The PDK used here is ASAP7 with modified .lib files: the timing, capacitance and power values were changed, while the .lef, .gds and wire RC files are unchanged. All results below are for the modified .lib, and differ from what the original PDK gives.

**config.mk**
```make
export PLATFORM = asap7
export DESIGN_NAME = uart_peripheral_flat
export DESIGN_NICKNAME = d
export VERILOG_FILES = /design/src/rtl/uart_peripheral_pkg.sv /design/src/rtl/uart_peripheral_if.sv /design/src/rtl/uart_fifo.sv /design/src/rtl/uart_peripheral.sv /design/src/flat_wrapper.sv
export SDC_FILE = /design/constraint.sdc
export NUM_CORES = 1
export LEC_CHECK = 0
export BC_NLDM_LIB_FILES = /design/modified/asap7sc7p5t_AO_RVT_FF_nldm_211120.lib /design/modified/asap7sc7p5t_INVBUF_RVT_FF_nldm_220122.lib /design/modified/asap7sc7p5t_OA_RVT_FF_nldm_211120.lib /design/modified/asap7sc7p5t_SIMPLE_RVT_FF_nldm_211120.lib /design/modified/asap7sc7p5t_SEQ_RVT_FF_nldm_220123.lib
export BUFFER_PORTS_ARGS = -buffer_cell BUFx2_ASAP7_75t_R
export CORE_ASPECT_RATIO = 1.4
export CORE_MARGIN = 2.5
export CORE_UTILIZATION = 55
export CORNER = BC
export DETAILED_ROUTE_END_ITERATION = 10
export PLACE_DENSITY = 0.77
export SLEW_MARGIN = 10
export SYNTH_ARGS = -nofsm -noshare
export SYNTH_HDL_FRONTEND = slang
export SYNTH_SLANG_ARGS = --single-unit
```
**constraint.sdc**
```tcl
# times in ps, capacitances in fF
create_clock -name clk -period 450 [get_ports clk]
set_input_delay 90 -clock clk [delete_from_list [all_inputs] [get_ports clk]]
set_output_delay 90 -clock clk [all_outputs]
set_load 2 [all_outputs]
```
**src/rtl/uart_peripheral_pkg.sv**
```systemverilog
// UART peripheral shared definitions: register map, STATUS bit
// positions and the engine state encoding used by both TX and RX.
package uart_peripheral_pkg;
    typedef enum logic [1:0] {
        UART_TXDATA = 2'd0,
        UART_RXDATA = 2'd1,
        UART_STATUS = 2'd2,
        UART_CTRL   = 2'd3
    } uart_reg_e;

    localparam int ST_TX_FULL  = 0;
    localparam int ST_TX_EMPTY = 1;
    localparam int ST_RX_VALID = 2;
    localparam int ST_OVR      = 3;
    localparam int ST_FERR     = 4;

    typedef enum logic [1:0] {
        IDLE  = 2'd0,
        START = 2'd1,
        DATA  = 2'd2,
        STOP  = 2'd3
    } uart_state_e;
endpackage

```
**src/rtl/uart_peripheral_if.sv**
```systemverilog
// CPU data-bus slave port of the UART window.
// The MEM-stage bus decoder is the master.
interface uart_peripheral_if;
    logic        Sel;
    logic [1:0]  Offset;
    logic        MemRead;
    logic        MemWrite;
    logic [31:0] Write_data;
    logic [31:0] Read_data;

    modport master (
        output Sel, Offset, MemRead, MemWrite, Write_data,
        input  Read_data
    );
    modport slave (
        input  Sel, Offset, MemRead, MemWrite, Write_data,
        output Read_data
    );
endinterface

```
**src/rtl/uart_fifo.sv**
```systemverilog
// Synchronous FIFO, power-of-two depth; push when full and pop
// when empty are ignored. Head is the oldest entry.
module uart_fifo #(
    parameter int WIDTH = 8,
    parameter int DEPTH = 4
) (
    input  logic             clk,
    input  logic             reset,
    input  logic             push,
    input  logic             pop,
    input  logic [WIDTH-1:0] din,
    output logic             full,
    output logic             empty,
    output logic [WIDTH-1:0] head
);
    localparam int AW  = $clog2(DEPTH);
    localparam int AW1 = AW + 1;

    logic [AW-1:0]    wr_ptr_q, wr_ptr_d;
    logic [AW-1:0]    rd_ptr_q, rd_ptr_d;
    logic [AW:0]      count_q, count_d;
    logic [WIDTH-1:0] mem_q [DEPTH];
    logic [WIDTH-1:0] mem_d [DEPTH];
    logic             do_push, do_pop;

    assign full    = count_q == AW1'(DEPTH);
    assign empty   = count_q == '0;
    assign head    = mem_q[rd_ptr_q];
    assign do_push = push & ~full;
    assign do_pop  = pop & ~empty;

    always_comb begin
        wr_ptr_d = wr_ptr_q + AW'(do_push);
        rd_ptr_d = rd_ptr_q + AW'(do_pop);
        count_d  = count_q + AW1'(do_push) - AW1'(do_pop);
        mem_d    = mem_q;
        if (do_push) mem_d[wr_ptr_q] = din;
    end

    always_ff @(posedge clk) begin
        if (reset) begin
            wr_ptr_q <= '0;
            rd_ptr_q <= '0;
            count_q  <= '0;
        end else begin
            wr_ptr_q <= wr_ptr_d;
            rd_ptr_q <= rd_ptr_d;
            count_q  <= count_d;
        end
    end

    always_ff @(posedge clk) mem_q <= mem_d;
endmodule

```
**src/rtl/uart_peripheral.sv**
```systemverilog
// Memory-mapped 8N1 UART with TX FIFO and interrupt.
// `UART_RX_FIFO_EN selects an RX FIFO instead of a holding register.
module uart_peripheral
    import uart_peripheral_pkg::*;
#(
    parameter int BAUD_DIV = 5208,
    parameter int TX_DEPTH = 4,
    parameter int RX_DEPTH = 4
) (
    input  logic             clk,
    input  logic             reset,
    uart_peripheral_if.slave bus,
    input  logic             uart_rx,
    output logic             uart_tx,
    output logic             IRQ
);
    localparam logic [15:0] BAUD_LAST = 16'(BAUD_DIV - 1);
    localparam logic [15:0] HALF_LAST = 16'(BAUD_DIV / 2 - 1);

    uart_reg_e   reg_sel;
    logic        wr_en, rd_en;
    logic        tx_push, tx_pop, tx_full, tx_fifo_empty, tx_empty;
    logic [7:0]  tx_head;
    uart_state_e tx_state_q, tx_state_d;
    logic [15:0] tx_cnt_q, tx_cnt_d;
    logic [7:0]  tx_sr_q, tx_sr_d;
    logic [2:0]  tx_bit_q, tx_bit_d;
    logic        txd_q, txd_d;
    logic        rx_s1_q, rx_s2_q, rx_prev_q;
    uart_state_e rx_state_q, rx_state_d;
    logic [15:0] rx_cnt_q, rx_cnt_d;
    logic [7:0]  rx_sr_q, rx_sr_d;
    logic [2:0]  rx_bit_q, rx_bit_d;
    logic        rx_push, rx_pop, rx_full, rx_valid;
    logic [7:0]  rx_head;
    logic        set_ovr, set_ferr;
    logic [1:0]  ctrl_q, ctrl_d;
    logic        ovr_q, ovr_d, ferr_q, ferr_d, irq_q, irq_d;
    logic [31:0] status;
    logic        unused;

    assign reg_sel  = uart_reg_e'(bus.Offset);
    assign wr_en    = bus.Sel & bus.MemWrite;
    assign rd_en    = bus.Sel & bus.MemRead;
    assign tx_push  = wr_en && reg_sel == UART_TXDATA && !tx_full;
    assign rx_pop   = rd_en && reg_sel == UART_RXDATA && rx_valid;
    assign tx_empty = tx_fifo_empty && tx_state_q == IDLE;
    assign uart_tx  = txd_q;
    assign IRQ      = irq_q;
    assign unused   = ^{bus.Write_data[31:8], 16'(RX_DEPTH)};

    uart_fifo #(.WIDTH(8), .DEPTH(TX_DEPTH)) u_tx_fifo (
        .clk(clk), .reset(reset), .push(tx_push), .pop(tx_pop),
        .din(bus.Write_data[7:0]), .full(tx_full),
        .empty(tx_fifo_empty), .head(tx_head)
    );

    always_comb begin
        tx_state_d = tx_state_q;
        tx_cnt_d   = tx_cnt_q - 16'd1;
        tx_sr_d    = tx_sr_q;
        tx_bit_d   = tx_bit_q;
        txd_d      = txd_q;
        tx_pop     = 1'b0;
        unique case (tx_state_q)
            IDLE: tx_cnt_d = tx_cnt_q;
            START: if (tx_cnt_q == '0) begin
                tx_cnt_d   = BAUD_LAST;
                tx_bit_d   = '0;
                txd_d      = tx_sr_q[0];
                tx_sr_d    = {1'b0, tx_sr_q[7:1]};
                tx_state_d = DATA;
            end
            DATA: if (tx_cnt_q == '0) begin
                tx_cnt_d = BAUD_LAST;
                if (tx_bit_q == 3'd7) begin
                    txd_d      = 1'b1;
                    tx_state_d = STOP;
                end else begin
                    tx_bit_d = tx_bit_q + 3'd1;
                    txd_d    = tx_sr_q[0];
                    tx_sr_d  = {1'b0, tx_sr_q[7:1]};
                end
            end
            STOP: if (tx_cnt_q == '0) tx_state_d = IDLE;
        endcase
        // Start (or chain) a frame straight from the FIFO head
        if (tx_state_d == IDLE && !tx_fifo_empty) begin
            tx_pop     = 1'b1;
            tx_sr_d    = tx_head;
            tx_cnt_d   = BAUD_LAST;
            txd_d      = 1'b0;
            tx_state_d = START;
        end
    end

    always_comb begin
        rx_state_d = rx_state_q;
        rx_cnt_d   = rx_cnt_q - 16'd1;
        rx_sr_d    = rx_sr_q;
        rx_bit_d   = rx_bit_q;
        rx_push    = 1'b0;
        set_ovr    = 1'b0;
        set_ferr   = 1'b0;
        unique case (rx_state_q)
            IDLE: begin
                rx_cnt_d = HALF_LAST;
                if (rx_prev_q && !rx_s2_q) rx_state_d = START;
            end
            START: if (rx_cnt_q == '0) begin
                rx_cnt_d   = BAUD_LAST;
                rx_bit_d   = '0;
                rx_state_d = rx_s2_q ? IDLE : DATA;
            end
            DATA: if (rx_cnt_q == '0) begin
                rx_cnt_d = BAUD_LAST;
                rx_sr_d  = {rx_s2_q, rx_sr_q[7:1]};
                rx_bit_d = rx_bit_q + 3'd1;
                if (rx_bit_q == 3'd7) rx_state_d = STOP;
            end
            STOP: if (rx_cnt_q == '0) begin
                rx_state_d = IDLE;
                if (!rx_s2_q)     set_ferr = 1'b1;
                else if (rx_full) set_ovr  = 1'b1;
                else              rx_push  = 1'b1;
            end
        endcase
    end

`ifdef UART_RX_FIFO_EN
    logic rx_empty;

    uart_fifo #(.WIDTH(8), .DEPTH(RX_DEPTH)) u_rx_fifo (
        .clk(clk), .reset(reset), .push(rx_push), .pop(rx_pop),
        .din(rx_sr_q), .full(rx_full),
        .empty(rx_empty), .head(rx_head)
    );
    assign rx_valid = !rx_empty;
`else
    logic       rx_valid_q, rx_valid_d;
    logic [7:0] rx_hold_q, rx_hold_d;

    always_comb begin
        rx_valid_d = rx_valid_q & ~rx_pop;
        rx_hold_d  = rx_hold_q;
        if (rx_push) begin
            rx_valid_d = 1'b1;
            rx_hold_d  = rx_sr_q;
        end
    end

    always_ff @(posedge clk) begin
        if (reset) begin
            rx_valid_q <= 1'b0;
            rx_hold_q  <= '0;
        end else begin
            rx_valid_q <= rx_valid_d;
            rx_hold_q  <= rx_hold_d;
        end
    end
    assign rx_valid = rx_valid_q;
    assign rx_full  = rx_valid_q;
    assign rx_head  = rx_hold_q;
`endif

    always_comb begin
        ctrl_d = ctrl_q;
        ovr_d  = ovr_q;
        ferr_d = ferr_q;
        if (wr_en && reg_sel == UART_CTRL) ctrl_d = bus.Write_data[1:0];
        if (wr_en && reg_sel == UART_STATUS) begin
            if (bus.Write_data[ST_OVR])  ovr_d  = 1'b0;
            if (bus.Write_data[ST_FERR]) ferr_d = 1'b0;
        end
        // A set event in the same cycle as a clear write wins
        if (set_ovr)  ovr_d  = 1'b1;
        if (set_ferr) ferr_d = 1'b1;
        irq_d = (ctrl_q[0] & tx_empty) | (ctrl_q[1] & rx_valid);
    end

    always_comb begin
        status              = '0;
        status[ST_TX_FULL]  = tx_full;
        status[ST_TX_EMPTY] = tx_empty;
        status[ST_RX_VALID] = rx_valid;
        status[ST_OVR]      = ovr_q;
        status[ST_FERR]     = ferr_q;
        bus.Read_data       = '0;
        if (rd_en) begin
            unique case (reg_sel)
                UART_RXDATA: bus.Read_data = rx_valid ? {24'd0, rx_head} : '0;
                UART_STATUS: bus.Read_data = status;
                UART_CTRL:   bus.Read_data = {30'd0, ctrl_q};
                default:     bus.Read_data = '0;
            endcase
        end
    end

    always_ff @(posedge clk) begin
        if (reset) begin
            tx_state_q <= IDLE;
            tx_cnt_q   <= '0;
            tx_sr_q    <= '0;
            tx_bit_q   <= '0;
            txd_q      <= 1'b1;
            rx_s1_q    <= 1'b1;
            rx_s2_q    <= 1'b1;
            rx_prev_q  <= 1'b1;
            rx_state_q <= IDLE;
            rx_cnt_q   <= '0;
            rx_sr_q    <= '0;
            rx_bit_q   <= '0;
            ctrl_q     <= '0;
            ovr_q      <= 1'b0;
            ferr_q     <= 1'b0;
            irq_q      <= 1'b0;
        end else begin
            tx_state_q <= tx_state_d;
            tx_cnt_q   <= tx_cnt_d;
            tx_sr_q    <= tx_sr_d;
            tx_bit_q   <= tx_bit_d;
            txd_q      <= txd_d;
            rx_s1_q    <= uart_rx;
            rx_s2_q    <= rx_s1_q;
            rx_prev_q  <= rx_s2_q;
            rx_state_q <= rx_state_d;
            rx_cnt_q   <= rx_cnt_d;
            rx_sr_q    <= rx_sr_d;
            rx_bit_q   <= rx_bit_d;
            ctrl_q     <= ctrl_d;
            ovr_q      <= ovr_d;
            ferr_q     <= ferr_d;
            irq_q      <= irq_d;
        end
    end
endmodule

```
**src/flat_wrapper.sv**
```systemverilog
// flat-port wrapper written by rule: the top's interface ports become plain ports
module uart_peripheral_flat import uart_peripheral_pkg::*;
#(
    parameter int BAUD_DIV = 5208,
    parameter int TX_DEPTH = 4,
    parameter int RX_DEPTH = 4
)
  (clk, reset, uart_rx, uart_tx, IRQ, bus_Sel, bus_Offset, bus_MemRead, bus_MemWrite, bus_Write_data, bus_Read_data);
  uart_peripheral_if bus_i ();
  input  logic clk;
  input  logic reset;
  input  logic uart_rx;
  output logic uart_tx;
  output logic IRQ;
  input wire logic [$bits(bus_i.Sel)-1:0] bus_Sel;
  input wire logic [$bits(bus_i.Offset)-1:0] bus_Offset;
  input wire logic [$bits(bus_i.MemRead)-1:0] bus_MemRead;
  input wire logic [$bits(bus_i.MemWrite)-1:0] bus_MemWrite;
  input wire logic [$bits(bus_i.Write_data)-1:0] bus_Write_data;
  output wire logic [$bits(bus_i.Read_data)-1:0] bus_Read_data;
  assign bus_i.Sel = bus_Sel;
  assign bus_i.Offset = bus_Offset;
  assign bus_i.MemRead = bus_MemRead;
  assign bus_i.MemWrite = bus_MemWrite;
  assign bus_i.Write_data = bus_Write_data;
  assign bus_Read_data = bus_i.Read_data;
  uart_peripheral #(.BAUD_DIV(BAUD_DIV), .TX_DEPTH(TX_DEPTH), .RX_DEPTH(RX_DEPTH)) u_core (.clk(clk), .reset(reset), .bus(bus_i), .uart_rx(uart_rx), .uart_tx(uart_tx), .IRQ(IRQ));
endmodule
```
**asap7_excerpts/config.mk**
```make
# From asap7/config.mk (excerpt)
# The design's config.mk overrides what is set with ?=.
export DONT_USE_CELLS          = *x1p*_ASAP7* *xp*_ASAP7*
export DONT_USE_CELLS          += SDF* ICG*
export IO_PLACER_H             ?= M4
export IO_PLACER_V             ?= M5
export PLACE_DENSITY ?= 0.60
export MIN_ROUTING_LAYER       ?= M2
export MIN_CLK_ROUTING_LAYER   ?= M4
export MAX_ROUTING_LAYER       ?= M7
```
**asap7_excerpts/tech.lef**
```lef
# From asap7/lef/asap7_tech_1x_201209.lef (excerpt)
LAYER M2
  TYPE ROUTING ;
  DIRECTION HORIZONTAL ;
  WIDTH 0.018 ;
  PITCH 0.045 0.036 ;
END M2
LAYER M3
  TYPE ROUTING ;
  DIRECTION VERTICAL ;
  PITCH 0.036 ;
  WIDTH 0.018 ;
END M3
LAYER M4
  TYPE ROUTING ;
  DIRECTION HORIZONTAL ;
  PITCH 0.048 ;
  WIDTH 0.024 ;
END M4
LAYER M5
  TYPE ROUTING ;
  DIRECTION VERTICAL ;
  PITCH 0.048 ;
  WIDTH 0.024 ;
END M5
LAYER M6
  TYPE ROUTING ;
  DIRECTION HORIZONTAL ;
  PITCH 0.064 ;
  WIDTH 0.032 ;
END M6
LAYER M7
  TYPE ROUTING ;
  DIRECTION VERTICAL ;
  PITCH 0.064 ;
  WIDTH 0.032 ;
  TYPE ROUTING ;
  DIRECTION VERTICAL ;
END M7
# From asap7/lef/asap7sc7p5t_28_R_1x_220121a.lef (excerpt)
SITE asap7sc7p5t
  CLASS CORE ;
  SIZE 0.054 BY 0.270 ;
END asap7sc7p5t
```
**asap7_excerpts/setRC.tcl**
```tcl
# From asap7/setRC.tcl (excerpt)
# Resistance in kohm and capacitance in fF, per um of wire. Final timing uses extracted values instead.
set_layer_rc -layer M2 -resistance 4.62311E-02 -capacitance 1.84542E-01
set_layer_rc -layer M3 -resistance 3.63251E-02 -capacitance 1.53955E-01
set_layer_rc -layer M4 -resistance 2.03083E-02 -capacitance 1.89434E-01
set_layer_rc -layer M5 -resistance 1.93005E-02 -capacitance 1.71593E-01
set_layer_rc -layer M6 -resistance 1.18619E-02 -capacitance 1.76146E-01
set_layer_rc -layer M7 -resistance 1.25311E-02 -capacitance 1.47030E-01
set_wire_rc -signal -resistance 3.23151E-02 -capacitance 1.73323E-01
set_wire_rc -clock -resistance 5.13971E-02 -capacitance 1.44549E-01
```
**asap7_excerpts/modified/cells.lib**
```liberty
/* modified .lib: these are not the original PDK's values */
/* Excerpt of the modified library that the flow read. It holds, for a selection of cell families,
   the type with the most instances after synthesis of the first run. Some cells of the worst setup
   path after synthesis of the first run are included. Some of that path's arcs have their delay
   table, with only the index points near the path's slews and loads. Of an arc's conditions, only
   those that set its delay on the path are kept. Further tables are examples, with their first few
   index points only. Units and nominal conditions, the same in each file, are given once. Other
   cells, attributes and tables are omitted. */
/* /design/modified/asap7sc7p5t_AO_RVT_FF_nldm_211120.lib (modified) */
library (asap7sc7p5t_AO_RVT_FF_nldm_211120) {
  delay_model : table_lookup;
  capacitive_load_unit (1,ff);
  leakage_power_unit : "1pW";
  time_unit : "1ps";
  voltage_unit : "1V";
  nom_voltage : 0.77;
  lu_table_template (delay_template_7x7_x1) {
    variable_1 : input_net_transition;
    variable_2 : total_output_net_capacitance;
  }
  cell (AO21x1_ASAP7_75t_R) {
    area : 0.08748;
    leakage_power () {
      value : 63.9718;
    }
    pin (Y) {
      direction : output;
      function : "(A1 * A2) + (B)";
      timing () {
        related_pin : "A1";
        timing_sense : positive_unate;
        timing_type : combinational;
        cell_rise (delay_template_7x7_x1) {
          index_1 ("5, 10");
          index_2 ("0.72, 1.44, 2.88");
          values ( \
            "20.6732, 24.487, 31.3181", \
            "22.1453, 25.9652, 32.7872" \
          );
        }
      }
    }
    pin (A1) {
      direction : input;
      capacitance : 0.564207;
      rise_capacitance : 0.564207;
      fall_capacitance : 0.556553;
    }
    pin (A2) {
      direction : input;
      capacitance : 0.577097;
      rise_capacitance : 0.577097;
      fall_capacitance : 0.576941;
    }
    pin (B) {
      direction : input;
      capacitance : 0.577361;
      rise_capacitance : 0.570404;
      fall_capacitance : 0.577361;
    }
  }
}
/* /design/modified/asap7sc7p5t_INVBUF_RVT_FF_nldm_220122.lib (modified) */
library (asap7sc7p5t_INVBUF_RVT_FF_nldm_211120) {
  lu_table_template (delay_template_7x7_x1) {
    variable_1 : input_net_transition;
    variable_2 : total_output_net_capacitance;
  }
  cell (BUFx2_ASAP7_75t_R) {
    area : 0.0729;
    leakage_power () {
      value : 57.4059;
    }
    pin (Y) {
      direction : output;
      function : "A";
      timing () {
        related_pin : "A";
        timing_sense : positive_unate;
        timing_type : combinational;
        cell_fall (delay_template_7x7_x1) {
          index_1 ("10, 20");
          index_2 ("5.76, 11.52");
          values ( \
            "25.0272, 33.2857", \
            "28.7603, 36.9685" \
          );
        }
      }
    }
    pin (A) {
      direction : input;
      capacitance : 0.565501;
      rise_capacitance : 0.565501;
      fall_capacitance : 0.565172;
    }
  }
  cell (INVx1_ASAP7_75t_R) {
    area : 0.04374;
    leakage_power () {
      value : 29.6807;
    }
    pin (Y) {
      direction : output;
      function : "!A";
      timing () {
        related_pin : "A";
        timing_sense : negative_unate;
        timing_type : combinational;
        cell_rise (delay_template_7x7_x1) {
          index_1 ("5, 10");
          index_2 ("0.72, 1.44");
          values ( \
            "7.00136, 9.66353", \
            "8.99378, 11.9305" \
          );
        }
      }
    }
    pin (A) {
      direction : input;
      capacitance : 0.738413;
      rise_capacitance : 0.738372;
      fall_capacitance : 0.738413;
    }
  }
}
/* /design/modified/asap7sc7p5t_OA_RVT_FF_nldm_211120.lib (modified) */
library (asap7sc7p5t_OA_RVT_FF_nldm_211120) {
  lu_table_template (delay_template_7x7_x1) {
    variable_1 : input_net_transition;
    variable_2 : total_output_net_capacitance;
  }
  cell (OA211x2_ASAP7_75t_R) {
    area : 0.11664;
    leakage_power () {
      value : 47.2441;
    }
    pin (Y) {
      direction : output;
      function : "(A1 * B * C) + (A2 * B * C)";
      timing () {
        related_pin : "C";
        timing_sense : positive_unate;
        timing_type : combinational;
        when : "(A1 * A2 * B)";
        cell_fall (delay_template_7x7_x1) {
          index_1 ("5, 10, 20");
          index_2 ("1.44, 2.88");
          values ( \
            "34.4725, 38.1611", \
            "36.4117, 40.1171", \
            "40.5782, 44.2899" \
          );
        }
      }
    }
    pin (A1) {
      direction : input;
      capacitance : 0.611518;
      rise_capacitance : 0.606402;
      fall_capacitance : 0.611518;
    }
    pin (A2) {
      direction : input;
      capacitance : 0.644573;
      rise_capacitance : 0.644176;
      fall_capacitance : 0.644573;
    }
    pin (B) {
      direction : input;
      capacitance : 0.493829;
      rise_capacitance : 0.493829;
      fall_capacitance : 0.486229;
    }
    pin (C) {
      direction : input;
      capacitance : 0.505405;
      rise_capacitance : 0.505405;
      fall_capacitance : 0.49623;
    }
  }
}
/* /design/modified/asap7sc7p5t_SIMPLE_RVT_FF_nldm_211120.lib (modified) */
library (asap7sc7p5t_SIMPLE_RVT_FF_nldm_250407) {
  lu_table_template (delay_template_7x7) {
    variable_1 : input_net_transition;
    variable_2 : total_output_net_capacitance;
  }
  power_lut_template (power_template_7x7) {
    variable_1 : input_transition_time;
    variable_2 : total_output_net_capacitance;
  }
  cell (AND2x2_ASAP7_75t_R) {
    area : 0.08748;
    cell_leakage_power : 53.9198;
    leakage_power () {
      value : 53.9198;
    }
    pin (Y) {
      direction : output;
      function : "(A * B)";
      timing () {
        related_pin : "A";
        timing_sense : positive_unate;
        timing_type : combinational;
        cell_fall (delay_template_7x7) {
          index_1 ("10, 20, 40");
          index_2 ("1.44, 2.88, 5.76");
          values ( \
            "22.2612, 25.3072, 30.491", \
            "26.7512, 29.7987, 34.988", \
            "33.8602, 37.0421, 42.3444" \
          );
        }
      }
    }
    pin (A) {
      direction : input;
      capacitance : 0.74084;
      rise_capacitance : 0.74084;
      fall_capacitance : 0.726049;
    }
    pin (B) {
      direction : input;
      capacitance : 0.755884;
      rise_capacitance : 0.754742;
      fall_capacitance : 0.755884;
    }
  }
  cell (FAx1_ASAP7_75t_R) {
    area : 0.20412;
    cell_leakage_power : 113.435;
    leakage_power () {
      value : 113.435;
    }
    pin (CON) {
      direction : output;
      function : "(!A * !B) + (!A * !CI) + (!B * !CI)";
      timing () {
        related_pin : "CI";
        timing_sense : negative_unate;
        timing_type : combinational;
        when : "(A * !B)";
        cell_fall (delay_template_7x7) {
          index_1 ("20, 40");
          index_2 ("0.72, 1.44, 2.88");
          values ( \
            "22.7109, 27.3887, 36.2596", \
            "28.5001, 34.6665, 45.0932" \
          );
        }
      }
    }
    pin (SN) {
      direction : output;
      function : "(A * B * !CI) + (A * !B * CI) + (!A * B * CI) + (!A * !B * !CI)";
    }
    pin (A) {
      direction : input;
      capacitance : 2.34977;
      rise_capacitance : 2.34977;
      fall_capacitance : 2.34761;
    }
    pin (B) {
      direction : input;
      capacitance : 2.57828;
      rise_capacitance : 2.57452;
      fall_capacitance : 2.57828;
    }
    pin (CI) {
      direction : input;
      capacitance : 1.89898;
      rise_capacitance : 1.8964;
      fall_capacitance : 1.89898;
    }
  }
  cell (NAND2x1_ASAP7_75t_R) {
    area : 0.08748;
    cell_leakage_power : 49.6555;
    leakage_power () {
      value : 49.6555;
    }
    pin (Y) {
      direction : output;
      function : "(!A) + (!B)";
      timing () {
        related_pin : "A";
        timing_sense : negative_unate;
        timing_type : combinational;
        cell_rise (delay_template_7x7) {
          index_1 ("5, 10");
          index_2 ("0.72, 1.44, 2.88");
          values ( \
            "12.7181, 16.0018, 22.3849", \
            "15.4061, 18.7094, 25.136" \
          );
        }
      }
      internal_power () {
        related_pin : "B";
        rise_power (power_template_7x7) {
          index_1 ("5, 10, 20");
          index_2 ("0.72, 1.44");
          values ( \
            "0.222733, 0.243519", \
            "0.203146, 0.22118", \
            "0.196221, 0.20701" \
          );
        }
      }
    }
    pin (A) {
      direction : input;
      capacitance : 1.32715;
      rise_capacitance : 1.32715;
      fall_capacitance : 1.28573;
    }
    pin (B) {
      direction : input;
      capacitance : 1.32908;
      rise_capacitance : 1.3271;
      fall_capacitance : 1.32908;
    }
  }
  cell (NOR2x1_ASAP7_75t_R) {
    area : 0.08748;
    cell_leakage_power : 36.2396;
    leakage_power () {
      value : 36.2396;
    }
    pin (Y) {
      direction : output;
      function : "(!A * !B)";
      timing () {
        related_pin : "B";
        timing_sense : negative_unate;
        timing_type : combinational;
        cell_fall (delay_template_7x7) {
          index_1 ("10, 20, 40, 80");
          index_2 ("0.72, 1.44");
          values ( \
            "10.4987, 13.427", \
            "13.0392, 16.9112", \
            "16.452, 21.485", \
            "20.9667, 27.5885" \
          );
        }
      }
      internal_power () {
        related_pin : "B";
        rise_power (power_template_7x7) {
          index_1 ("5, 10");
          index_2 ("0.72, 1.44, 2.88");
          values ( \
            "0.407944, 0.417372, 0.424954", \
            "0.397462, 0.40528, 0.415584" \
          );
        }
      }
    }
    pin (A) {
      direction : input;
      capacitance : 1.05676;
      rise_capacitance : 1.02117;
      fall_capacitance : 1.05676;
    }
    pin (B) {
      direction : input;
      capacitance : 1.07106;
      rise_capacitance : 1.07106;
      fall_capacitance : 1.06916;
    }
  }
  cell (OR3x1_ASAP7_75t_R) {
    area : 0.08748;
    cell_leakage_power : 37.8595;
    leakage_power () {
      value : 37.8595;
    }
    pin (Y) {
      direction : output;
      function : "(A) + (B) + (C)";
      timing () {
        related_pin : "C";
        timing_sense : positive_unate;
        timing_type : combinational;
        cell_fall (delay_template_7x7) {
          index_1 ("20, 40");
          index_2 ("2.88, 5.76");
          values ( \
            "41.3926, 51.8905", \
            "45.3095, 55.9558" \
          );
        }
      }
    }
    pin (A) {
      direction : input;
      capacitance : 0.764823;
      rise_capacitance : 0.764823;
      fall_capacitance : 0.763386;
    }
    pin (B) {
      direction : input;
      capacitance : 0.717429;
      rise_capacitance : 0.703708;
      fall_capacitance : 0.717429;
    }
    pin (C) {
      direction : input;
      capacitance : 0.756134;
      rise_capacitance : 0.740801;
      fall_capacitance : 0.756134;
    }
  }
  cell (TIELOx1_ASAP7_75t_R) {
    area : 0.04374;
    cell_leakage_power : 0.770307;
    leakage_power () {
      value : 0.770307;
    }
    pin (L) {
      direction : output;
      function : "0";
    }
  }
  cell (XNOR2x2_ASAP7_75t_R) {
    area : 0.16038;
    cell_leakage_power : 106.512;
    leakage_power () {
      value : 106.512;
    }
    pin (Y) {
      direction : output;
      function : "(A * B) + (!A * !B)";
      timing () {
        related_pin : "B";
        timing_sense : non_unate;
        timing_type : combinational;
        cell_rise (delay_template_7x7) {
          index_1 ("5, 10, 20, 40, 80");
          index_2 ("1.44, 2.88, 5.76");
          values ( \
            "19.8748, 22.1024, 26.0832", \
            "21.313, 23.5338, 27.5194", \
            "23.8947, 26.1141, 30.1027", \
            "27.4243, 29.646, 33.6366", \
            "32.5215, 34.7546, 38.746" \
          );
        }
      }
    }
    pin (A) {
      direction : input;
      capacitance : 1.48267;
      rise_capacitance : 1.47389;
      fall_capacitance : 1.48267;
    }
    pin (B) {
      direction : input;
      capacitance : 1.38965;
      rise_capacitance : 1.38965;
      fall_capacitance : 1.25796;
    }
  }
}
/* /design/modified/asap7sc7p5t_SEQ_RVT_FF_nldm_220123.lib (modified) */
library (asap7sc7p5t_SEQ_RVT_FF_nldm_220123) {
  lu_table_template (delay_template_7x7) {
    variable_1 : input_net_transition;
    variable_2 : total_output_net_capacitance;
  }
  power_lut_template (passive_power_template_7x1) {
    variable_1 : input_transition_time;
  }
  cell (DFFHQNx1_ASAP7_75t_R) {
    area : 0.2916;
    leakage_power () {
      value : 100.968;
    }
    pin (QN) {
      direction : output;
      function : "IQN";
      timing () {
        related_pin : "CLK";
        timing_sense : non_unate;
        timing_type : rising_edge;
        cell_rise (delay_template_7x7) {
          index_1 ("5, 10");
          index_2 ("0.72, 1.44, 2.88");
          values ( \
            "51.645, 56.7419, 65.0753", \
            "54.0515, 59.0875, 67.4305" \
          );
        }
      }
    }
    pin (CLK) {
      direction : input;
      capacitance : 0.683833;
      rise_capacitance : 0.677858;
      fall_capacitance : 0.683833;
      internal_power () {
        when : "(!D * !QN)";
        fall_power (passive_power_template_7x1) {
          index_1 ("5, 10");
          values ( \
            "0.554753, 0.550275" \
          );
        }
      }
    }
    pin (D) {
      direction : input;
      capacitance : 0.813968;
      rise_capacitance : 0.813968;
      fall_capacitance : 0.811225;
    }
    ff (IQN,IQNN) {
      clocked_on : "CLK";
      next_state : "!D";
    }
  }
}
```
The following results are with the modified .lib, not the original.
-- Word level (Yosys, flattened, before mapping)
Cells that the tools add are included.
W data, S select, Z words.
- output and inout bits: 34
- bits in registers: 115
- input bits: 40
- logic and storage cells: 176
- order comparisons: 3
- reduce and logical (&&, ||, !) cells: 38
- bitwise logic cells: 13
- equality and inequality tests: 24
- muxes and demuxes: 63
- $add $sub $neg: 8
- operator list (kind ; number):
    $pmux W32 S3 ; 1
    $mux W8 ; 8
    $pmux W16 S2 ; 2
    $bwmux W32 ; 1
    $logic_not A16 Y1 ; 2
    $mux W16 ; 2
    $mux W32 ; 1
    $sub A16 B1 Y16 const B ; 2
    $mux W1 ; 24
    $mux W2 ; 10
    $bmux W8 S2 ; 1
    $demux W8 S2 ; 1
    $pmux W8 S2 ; 1
    $mux W3 ; 5
    $ne A2 B1 Y1 const B ; 7
    $mux W13 ; 1
    $eq A2 B2 Y1 const B ; 6
    $pmux W3 S2 ; 2
    $reduce_bool A2 Y1 ; 6
    $logic_and A1 B1 Y1 ; 10
    $eq A3 B3 Y1 const B ; 3
    $logic_not A2 Y1 ; 4
    $pmux W2 S4 ; 1
    $reduce_and A4 Y1 ; 2
    23 further kinds ; 46

-- Logic depth before layout (Yosys ltp)
Gate-level depths: netlist of the first run.
- word-level depth: 9
- depth in mapped cells: 11
- mapped depth without buffers: 10

-- Cells and area by module
Synthesis of the first run repeated with hierarchy kept, for this count alone.
- cells, all modules: 683
- area total of the unflattened synthesis: 88.428 sq um
- modules (own cells, without submodules) (module ; times used ; cells an instance ; area an instance (sq um) ; sequential area each (sq um)):
    uart_peripheral ; 1 ; 461 ; 60.347 ; 22.162
    uart_fifo ; 1 ; 222 ; 28.081 ; 11.372

-- Worst setup path before layout of the first run
No wires, ideal clock.
- path kind: input port to flip-flop
- start: in bus_Offset[1]
- end: reg u_core.u_tx_fifo.count_q[2]
- arrival: 384.6 ps
- buffers on the path: 2
- data required time: 426.5 ps
- setup slack: 41.8 ps
- library setup time: 23.5 ps
- stages: 11
- path through: BUFx2 NOR2x1 OA211x2 BUFx2 OR3x1 AND2x2 NOR2x1 FAx1 XNOR2x2 XNOR2x2 AND2x2
- longest elaborated chain between the ends: 6
- RTL lines (what ; RTL line ; RTL):
    start, declared ; flat_wrapper.sv:16 ; input wire logic [$bits(bus_i.Offset)-1:0] bus_Offset;
    $logic_not A2 Y1 ; uart_peripheral.sv:45 ; assign tx_push = wr_en && reg_sel == UART_TXDATA && !tx_full;
    $logic_and A1 B1 Y1 (2 in series) ; uart_peripheral.sv:45 ;
    $and A1 B1 Y1 ; uart_fifo.sv:29 ; assign do_push = push & ~full;
    $add A3 B1 Y3 ; uart_fifo.sv:35 ; count_d = count_q + AW1'(do_push) - AW1'(do_pop);
    $sub A3 B1 Y3 ; uart_fifo.sv:35 ;
    end signal, assigned ; uart_fifo.sv:48 ; count_q <= count_d;
    end, declared ; uart_fifo.sv:21 ; logic [AW:0] count_q, count_d;
No other way between the ends.
A chain may end at the register's enable or synchronous reset.

-- Worst setup path after layout of the first run
- start: reg u_core.u_tx_fifo.count_q[0]
- end: out bus_Read_data[1]
- longest elaborated chain between the ends: 4
- RTL lines (what ; RTL line ; RTL):
    $logic_not A3 Y1 ; uart_fifo.sv:27 ; assign empty = count_q == '0;
    $logic_and A1 B1 Y1 ; uart_peripheral.sv:47 ; assign tx_empty = tx_fifo_empty && tx_state_q == IDLE;
    $pmux W32 S3 ; uart_peripheral.sv:190 ; unique case (reg_sel)
    $mux W32 ; uart_peripheral.sv:189 ; if (rd_en) begin
    end, declared ; flat_wrapper.sv:20 ; output wire logic [$bits(bus_i.Read_data)-1:0] bus_Read_data;
No other way between the ends.

-- Use of the excerpt's cells after synthesis of the first run
- instances and area (cell type ; number ; total area (sq um)):
    DFFHQNx1 ; 115 ; 33.534
    NOR2x1 ; 60 ; 5.249
    INVx1 ; 57 ; 2.493
    NAND2x1 ; 56 ; 4.899
    AO21x1 ; 49 ; 4.287
    BUFx2 ; 49 ; 3.572
    OA211x2 ; 36 ; 4.199
    AND2x2 ; 32 ; 2.799
    OR3x1 ; 17 ; 1.487
    XNOR2x2 ; 11 ; 1.764
    FAx1 ; 1 ; 0.204
    TIELOx1 ; 1 ; 0.044
    other types (29) ; 161 ; 18.939
    all cells ; 645 ; 83.470

-- Slew, load and delay along the worst setup path after synthesis of the first run
No wires, ideal clock.
- path kind: input port to flip-flop
- arrival at the input port: 90.0 ps
- arcs (cell type ; timing arc ; edge in and out ; slew at the input (ps) ; load capacitance (fF) ; cell delay (ps) ; output arrival (ps)):
    BUFx2 ; A -> Y ; rise -> rise ; 0.0 ; 7.66 ; 24.1 ; 114.1
    NOR2x1 ; B -> Y ; rise -> fall ; 30.4 ; 0.50 ; 13.4 ; 127.5
    OA211x2 ; C -> Y ; fall -> fall ; 14.7 ; 0.57 ; 36.1 ; 163.7
    BUFx2 ; A -> Y ; fall -> fall ; 11.5 ; 7.65 ; 28.3 ; 191.9
    OR3x1 ; C -> Y ; fall -> fall ; 26.0 ; 4.43 ; 48.2 ; 240.2
    AND2x2 ; A -> Y ; fall -> fall ; 37.4 ; 1.63 ; 33.4 ; 273.5
    NOR2x1 ; B -> Y ; fall -> rise ; 11.7 ; 1.90 ; 16.4 ; 290.0
    FAx1 ; CI -> CON ; rise -> fall ; 22.9 ; 1.26 ; 27.2 ; 317.2
    XNOR2x2 ; B -> Y ; fall -> rise ; 45.1 ; 1.39 ; 28.0 ; 345.2
    XNOR2x2 ; B -> Y ; rise -> rise ; 9.8 ; 0.75 ; 20.2 ; 365.4
    AND2x2 ; B -> Y ; rise -> rise ; 7.8 ; 0.81 ; 19.3 ; 384.6
- arrival: 384.6 ps
- data required time: 426.5 ps
- setup slack: 41.8 ps

The following results are with the modified .lib, not the original.
==> results of run 1 <==
==> report_power, final <==
part	internal, W	switching, W
sequential	0.000369	0.0000666
combinational	0.000201	0.000292
clock	0.000170	0.000229
==> metal layers <==
metal  global-route usage  routed length, µm  share of wire
M7                      0                  0              0
M6                      0                  0              0
M5                0.01431                 31          0.022
M4                0.02128                108          0.076
M3                 0.1216                749           0.52
M2                 0.1165                541           0.38
==> cell families (layout without fill, tap and decap cells) <==
group / Yosys count / after routing / synth area share
AOI/OAI and AO/OA: 162 / 162 / 0.2133
adders and majority gates: 2 / 2 / 0.004017
buffers and inverters: 113 / 126 / 0.08419
and+or+nand+nor: 232 / 232 / 0.2578
xor gates and xnor gates: 20 / 20 / 0.03843
DFF: 115 / 115 / 0.4017
other: 1 / 24 / 0.0005240
==> Yosys cell counts, types with 2 or more instances <==
master	number
DFFHQNx1	115
OR4x2	2
BUFx3	2
BUFx4f	2
AO31x2	2
AOI211x1	5
AOI21x1	15
OAI22x1	3
OR3x1	17
OR4x1	2
NAND2x1	56
AND2x2	32
XNOR2x2	11
OR2x2	5
OA22x2	2
AND5x2	2
NOR2x1	60
AND4x1	13
XOR2x2	9
BUFx2	49
AND3x2	2
AND3x1	32
OAI21x1	6
OR5x1	3
OA21x2	30
BUFx6f	2
INVx1	57
OA211x2	36
AO32x1	13
AO21x1	49
==> worst max path at each step <==
stage	startpoint	endpoint	slack (ps)	depth (start not counted)
6_report	u_core.u_tx_fifo.count_q[0]	bus_Read_data[1]	37	5
3_5_place_dp	bus_Sel	u_core.u_tx_fifo.count_q[2]	31	10
3_3_place_gp	bus_Sel	u_core.u_tx_fifo.count_q[2]	36	10
4_1_cts	u_core.u_tx_fifo.count_q[0]	bus_Read_data[1]	35	5
5_1_grt	u_core.tx_cnt_q[4]	u_core.u_tx_fifo.count_q[2]	25	10
2_1_floorplan	bus_Offset[1]	u_core.u_tx_fifo.count_q[2]	42	11
==> cell type report <==
| class | count | area share |
|---|---|---|
| inverter | 57 | 0.02722 |
| timing repair buffer | 37 | 0.03136 |
| clock inverter | 14 | 0.02261 |
| multi-input combinational | 416 | 0.4681 |
| clock buffer | 18 | 0.03932 |
| tap | 106 | 0.03375 |
| tie | 24 | 0.01146 |
| sequential | 115 | 0.3662 |
==> worst max-delay path, delay by kind of cell, from the launching register on <==
kind / cells / cell delay, ps
and+or+nand+nor: 2 / 73
buffers and inverters: 2 / 50
DFF: 1 / 86
AOI/OAI and AO/OA: 1 / 38
==> flip-flops by register name (all words and copies together), names as in the netlist, 3 cells and up <==
name	count
u_core.rx_bit_q	3
u_core.rx_cnt_q	16
u_core.rx_head	8
u_core.rx_sr_q	8
u_core.tx_bit_q	3
u_core.tx_cnt_q	16
u_core.tx_sr_q	8
u_core.u_tx_fifo.count_q	3
u_core.u_tx_fifo.mem_q	32
==> stage by stage <==
stage	total power, W	instances	instance area [µm²]	worst slack, ps
floorplan	0.0008845	668	84.48	41.82
global placement	0.0009286	755	85.91	35.97
detailed placement	0.0009359	755	85.91	31.49
CTS	0.001329	787	91.58	35.49
global route	0.001370	787	91.58	24.93
finish	0.001328	787	91.58	37.06
==> reports/results.ini, run 1 <==
[setup_path]
crit_chain = AND3x1, BUFx3, AO32x1, AND3x1, BUFx2
worst_path_most_repeated_cell = AND3x1
worstSetupPathType = reg2out
critPathMaxFanout = 8
r2r_end = u_core.u_tx_fifo.count_q[2]
max_stage_delay_ps = 86
crit-reg2reg-launch = u_core.tx_cnt_q[4]
cp.required_ps = 360
endpoint_kind = output pin
arrival_ps = 323
ff2ff_setup_slack_ps = 40
r2r_cells = 10
cp_slowest_cell = DFFHQNx1
cp-start-kind = flop

[placed_design]
gp_congestion = 0.5315
dp_hpwl_um = 1040
port_buffers = 25

[sta]
slew_viol_final = 0
fmax_mhz = 2422
rsz0062_at_grt = false
worst_hold_slack_ps = 31.33
finClkSkew_ps = 7.104
period_share = 0.9176
hold_viol = 0
tns_ps = 0
period_needed_ps = 412.9
setup_violations = 0
slew_headroom = 0.5043
worst_pin_slew_ps = 158.6

[die]
pin_count = 74
coreArea_um2 = 148.4
die_x_um = 15.41
dieArea_um2 = 301.7
num_rows = 53
start_util = 0.5626
die_y_um = 19.58

[status]
status = complete, no violations

[power_and_ir_drop]
peakVddDrop_mv = 5.297
power_density_nw_per_um2 = 14500
p_leak_nw = 37.96

[yosys]
synth_top_area_cell = DFFHQNx1
syn_area_per_cell_um2 = 0.1294
syn_inst = 645
yosysTopAreaCellShare = 0.4017
ys_ff_latch = 115
synth_ff_type = DFFHQNx1
synth_warnings = 1
ys_types = 41
syn_area_um2 = 83.47
ys_seq_area_frac = 0.4017
synth_area_leaders = DFFHQNx1 (40%), NOR2x1 (6.3%), NAND2x1 (5.9%)
async_reset_ff_frac = 0

[detailed_routing]
num_vias = 5385
dr.pass1.iters = 4
drtIter0Drc = 131
route.detailed.drc = 0
final_antenna_net_count = 0
wire_per_inst_um = 1.817
viasPerCell = 6.842
drt_wl_total_um = 1430

[clock_network]
cts_setup_buffers = 0
htreeDepth = 4
clock_sink_count = 115
cts_buffers = 17
clkTransAtPathRegs_ps = 16
hold_buffers = 0
cts_tree = built
worstSkewPairLatency_ps = 76
clock_path_buffers = 2
cts_root_buf = BUFx4
cts.repair.resized = 0

[final_layout]
layout_common_cells = DFFHQNx1 (115), NOR2x1 (60), INVx1 (57)
area_growth_pct = 9.711
antennaDiodeCount = 0
final_net_count = 709
regArea_um2 = 33.53
nFillCells = 723
final_common_cell = DFFHQNx1
multi_input_area_um2 = 42.87
utilization = 0.6172
drive_above_1_share = 0.3069

[run]
drv_cap = 0

[global_route]
grt_pass1_vias = 5019
grt_max_degree = 34
track_usage = 0.05675
grt_pass1_wl_um = 2333
grt-ovfl-total = 0

[hold_path]
min_to = u_core.rx_s1_q
hp-start = uart_rx
whs_path_depth = 2
holdCritPathClass = in2reg

Power figures use the tool's default switching activity.
==> run 2: changes to the inputs <==
Settings changed: SYNTH_HIERARCHICAL set to 1, SYNTH_MINIMUM_KEEP_SIZE set to 0.
The following results are with the modified .lib, not the original.
==> reports/results.ini, run 2 <==
[clock_network]
cts_tree = built
htreeDepth = 4
cts_root_buf = BUFx4
clock_path_buffers = 2
cts_setup_buffers = 0
hold_buffers = 0
clock_sink_count = 115
cts.repair.resized = 0
cts_buffers = 17
worstSkewPairLatency_ps = 76
clkTransAtPathRegs_ps = 15

[final_layout]
top_regs = u_core/u_tx_fifo/mem_q x32, u_core/rx_cnt_q x16, u_core/tx_cnt_q x16
nFillCells = 825
antennaDiodeCount = 0
area_growth_pct = 8.442
fin_area_um2 = 95.89
final_common_cell = DFFHQNx1
instances_no_fill = 828
drive_above_1_share = 0.3431
largest_reg_flops = 32
largest-register = u_core/u_tx_fifo/mem_q
final_net_count = 748
layout_common_cells = DFFHQNx1 (113), INVx1 (59), NAND2x1 (50), AND3x1 (50), NOR2x1 (48)

[status]
status = complete, no violations

[die]
die_y_um = 20.00
dieArea_um2 = 314.4
pin_count = 74
start_util = 0.5701
num_rows = 54
die_x_um = 15.72
coreArea_um2 = 155.1

[yosys]
ys_seq_area_frac = 0.3792
synth_ff_type = DFFHQNx1
synth_common_cells = DFFHQNx1 (115), INVx1 (60), AND3x1 (51), NAND2x1 (50), NOR2x1 (48)
ys_types = 43
syn_inst = 683
yosysTopAreaCellShare = 0.3792
ys_ff_latch = 115
synthMostInstantiatedCell = DFFHQNx1
synth_area_leaders = DFFHQNx1 (38%), AND3x1 (5.0%), NAND2x1 (4.9%)
synth_warnings = 34
synth_top_area_cell = DFFHQNx1
syn_area_um2 = 88.43
syn_area_per_cell_um2 = 0.1295
async_reset_ff_frac = 0

[placed_design]
port_buffers = 25
dp.cells = 796
gp_congestion = 0.5893
dp_slack_ps = 12.33
postPlaceCellArea_um2 = 90.48
dp_hpwl_um = 1198

[setup_path]
cp.required_ps = 512
arrival_ps = 496
endpoint_kind = flop
cp-start-kind = flop
worstSetupPathType = reg2reg
critPathMaxFanout = 16

[global_route]
track_usage = 0.06250
grt_pass1_wl_um = 2615
grt_pass1_vias = 5589
grt_max_degree = 23
grt-ovfl-total = 0

[sta]
fmax_mhz = 2305
worst_hold_slack_ps = 30.20
slew_headroom = 0.5529
worst_pin_slew_ps = 143.1
rsz0062_at_grt = false
setup_ws_ps = 16.19
finClkSkew_ps = 4.388
period_needed_ps = 433.8
period_share = 0.9640
setup_violations = 0
hold_viol = 0
slew_viol_final = 0

[detailed_routing]
dr.pass1.iters = 4
viasPerCell = 6.961
route.detailed.drc = 0
drtIter0Drc = 176
num_vias = 5764
drt_wl_total_um = 1587
wire_per_inst_um = 1.917
final_antenna_net_count = 0

[power_and_ir_drop]
power_density_nw_per_um2 = 8559
p_leak_nw = 42.29
totalPowerFinal_w = 0.0008207
peakVddDrop_mv = 3.785

[hold_path]
holdCritPathClass = in2reg

[run]
drv_cap = 0

run 2: cell type report:
| type | count | area, µm² | share of cell area |
|---|---|---|---|
| Multi-Input combinational cell | 439 | 46.04 | 0.4802 |
| Sequential cell | 115 | 33.56 | 0.3500 |
| Clock buffer | 20 | 4.068 | 0.04242 |
| Timing Repair Buffer | 48 | 3.893 | 0.04060 |
| Tap cell | 108 | 3.149 | 0.03284 |
| Inverter | 62 | 2.785 | 0.02904 |
| Clock inverter | 12 | 1.341 | 0.01399 |
| Tie cell | 24 | 1.050 | 0.01095 |
run 2: through the flow:
step / TNS, ps / util
floorplan: -21.91 / -
global placement: 0 / 0.5834
detailed placement: 0 / 0.5834
CTS: 0 / 0.6183
global route: 0 / 0.6183
finish: 0 / 0.6183
run 2: final timing paths:
check | from | to | depth (start not counted) | slack, ps
min reg2reg | u_core/rx_s1_q | u_core/rx_s2_q | 1 | 53
max | u_core/tx_cnt_q[11] | u_core/u_tx_fifo/count_q[2] | 12 | 16
min | uart_rx | u_core/rx_s1_q | 2 | 30
max reg2reg | u_core/tx_cnt_q[11] | u_core/u_tx_fifo/count_q[2] | 12 | 16
run 2: per-layer routing:
metal,vias up,routed length [µm],track usage
M7,-,0,0
M6,0,0,0
M5,0,64,0.02333
M4,64,99,0.02162
M3,291,872,0.1392
M2,3076,551,0.1166
M1,2333,-,-
run 2: where the power goes:
part / switching (W) / internal [W] / leakage [nW]
sequential: 0.0000150 / 0.000311 / 12.3
combinational: 0.0000551 / 0.0000414 / 26.6
clock: 0.000215 / 0.000183 / 3.37
run 2: critical path: stages, from the launching register on:
cell and delay (ps):
DFFHQNx1 72, AND4x2 48, NAND2x2 20, OR4x1 53
AND2x4 32, INVx3 10, BUFx3 29, XNOR2x2 25
NOR2x1 18, FAx1 38, XNOR2x2 32, XNOR2x2 20
AND2x2 19
run 2: cell families after synthesis:
kind of cell             count (synthesis)  share of synthesized area
AO/OA/AOI/OAI                          149                     0.1807
other                                    1                  0.0004946
flip-flops                             115                     0.3792
XOR/XNOR                                29                    0.05260
buffers and inverters                  128                     0.1009
adder cells (fa/ha/maj)                  1                   0.002308
AND/OR/NAND/NOR                        260                     0.2838
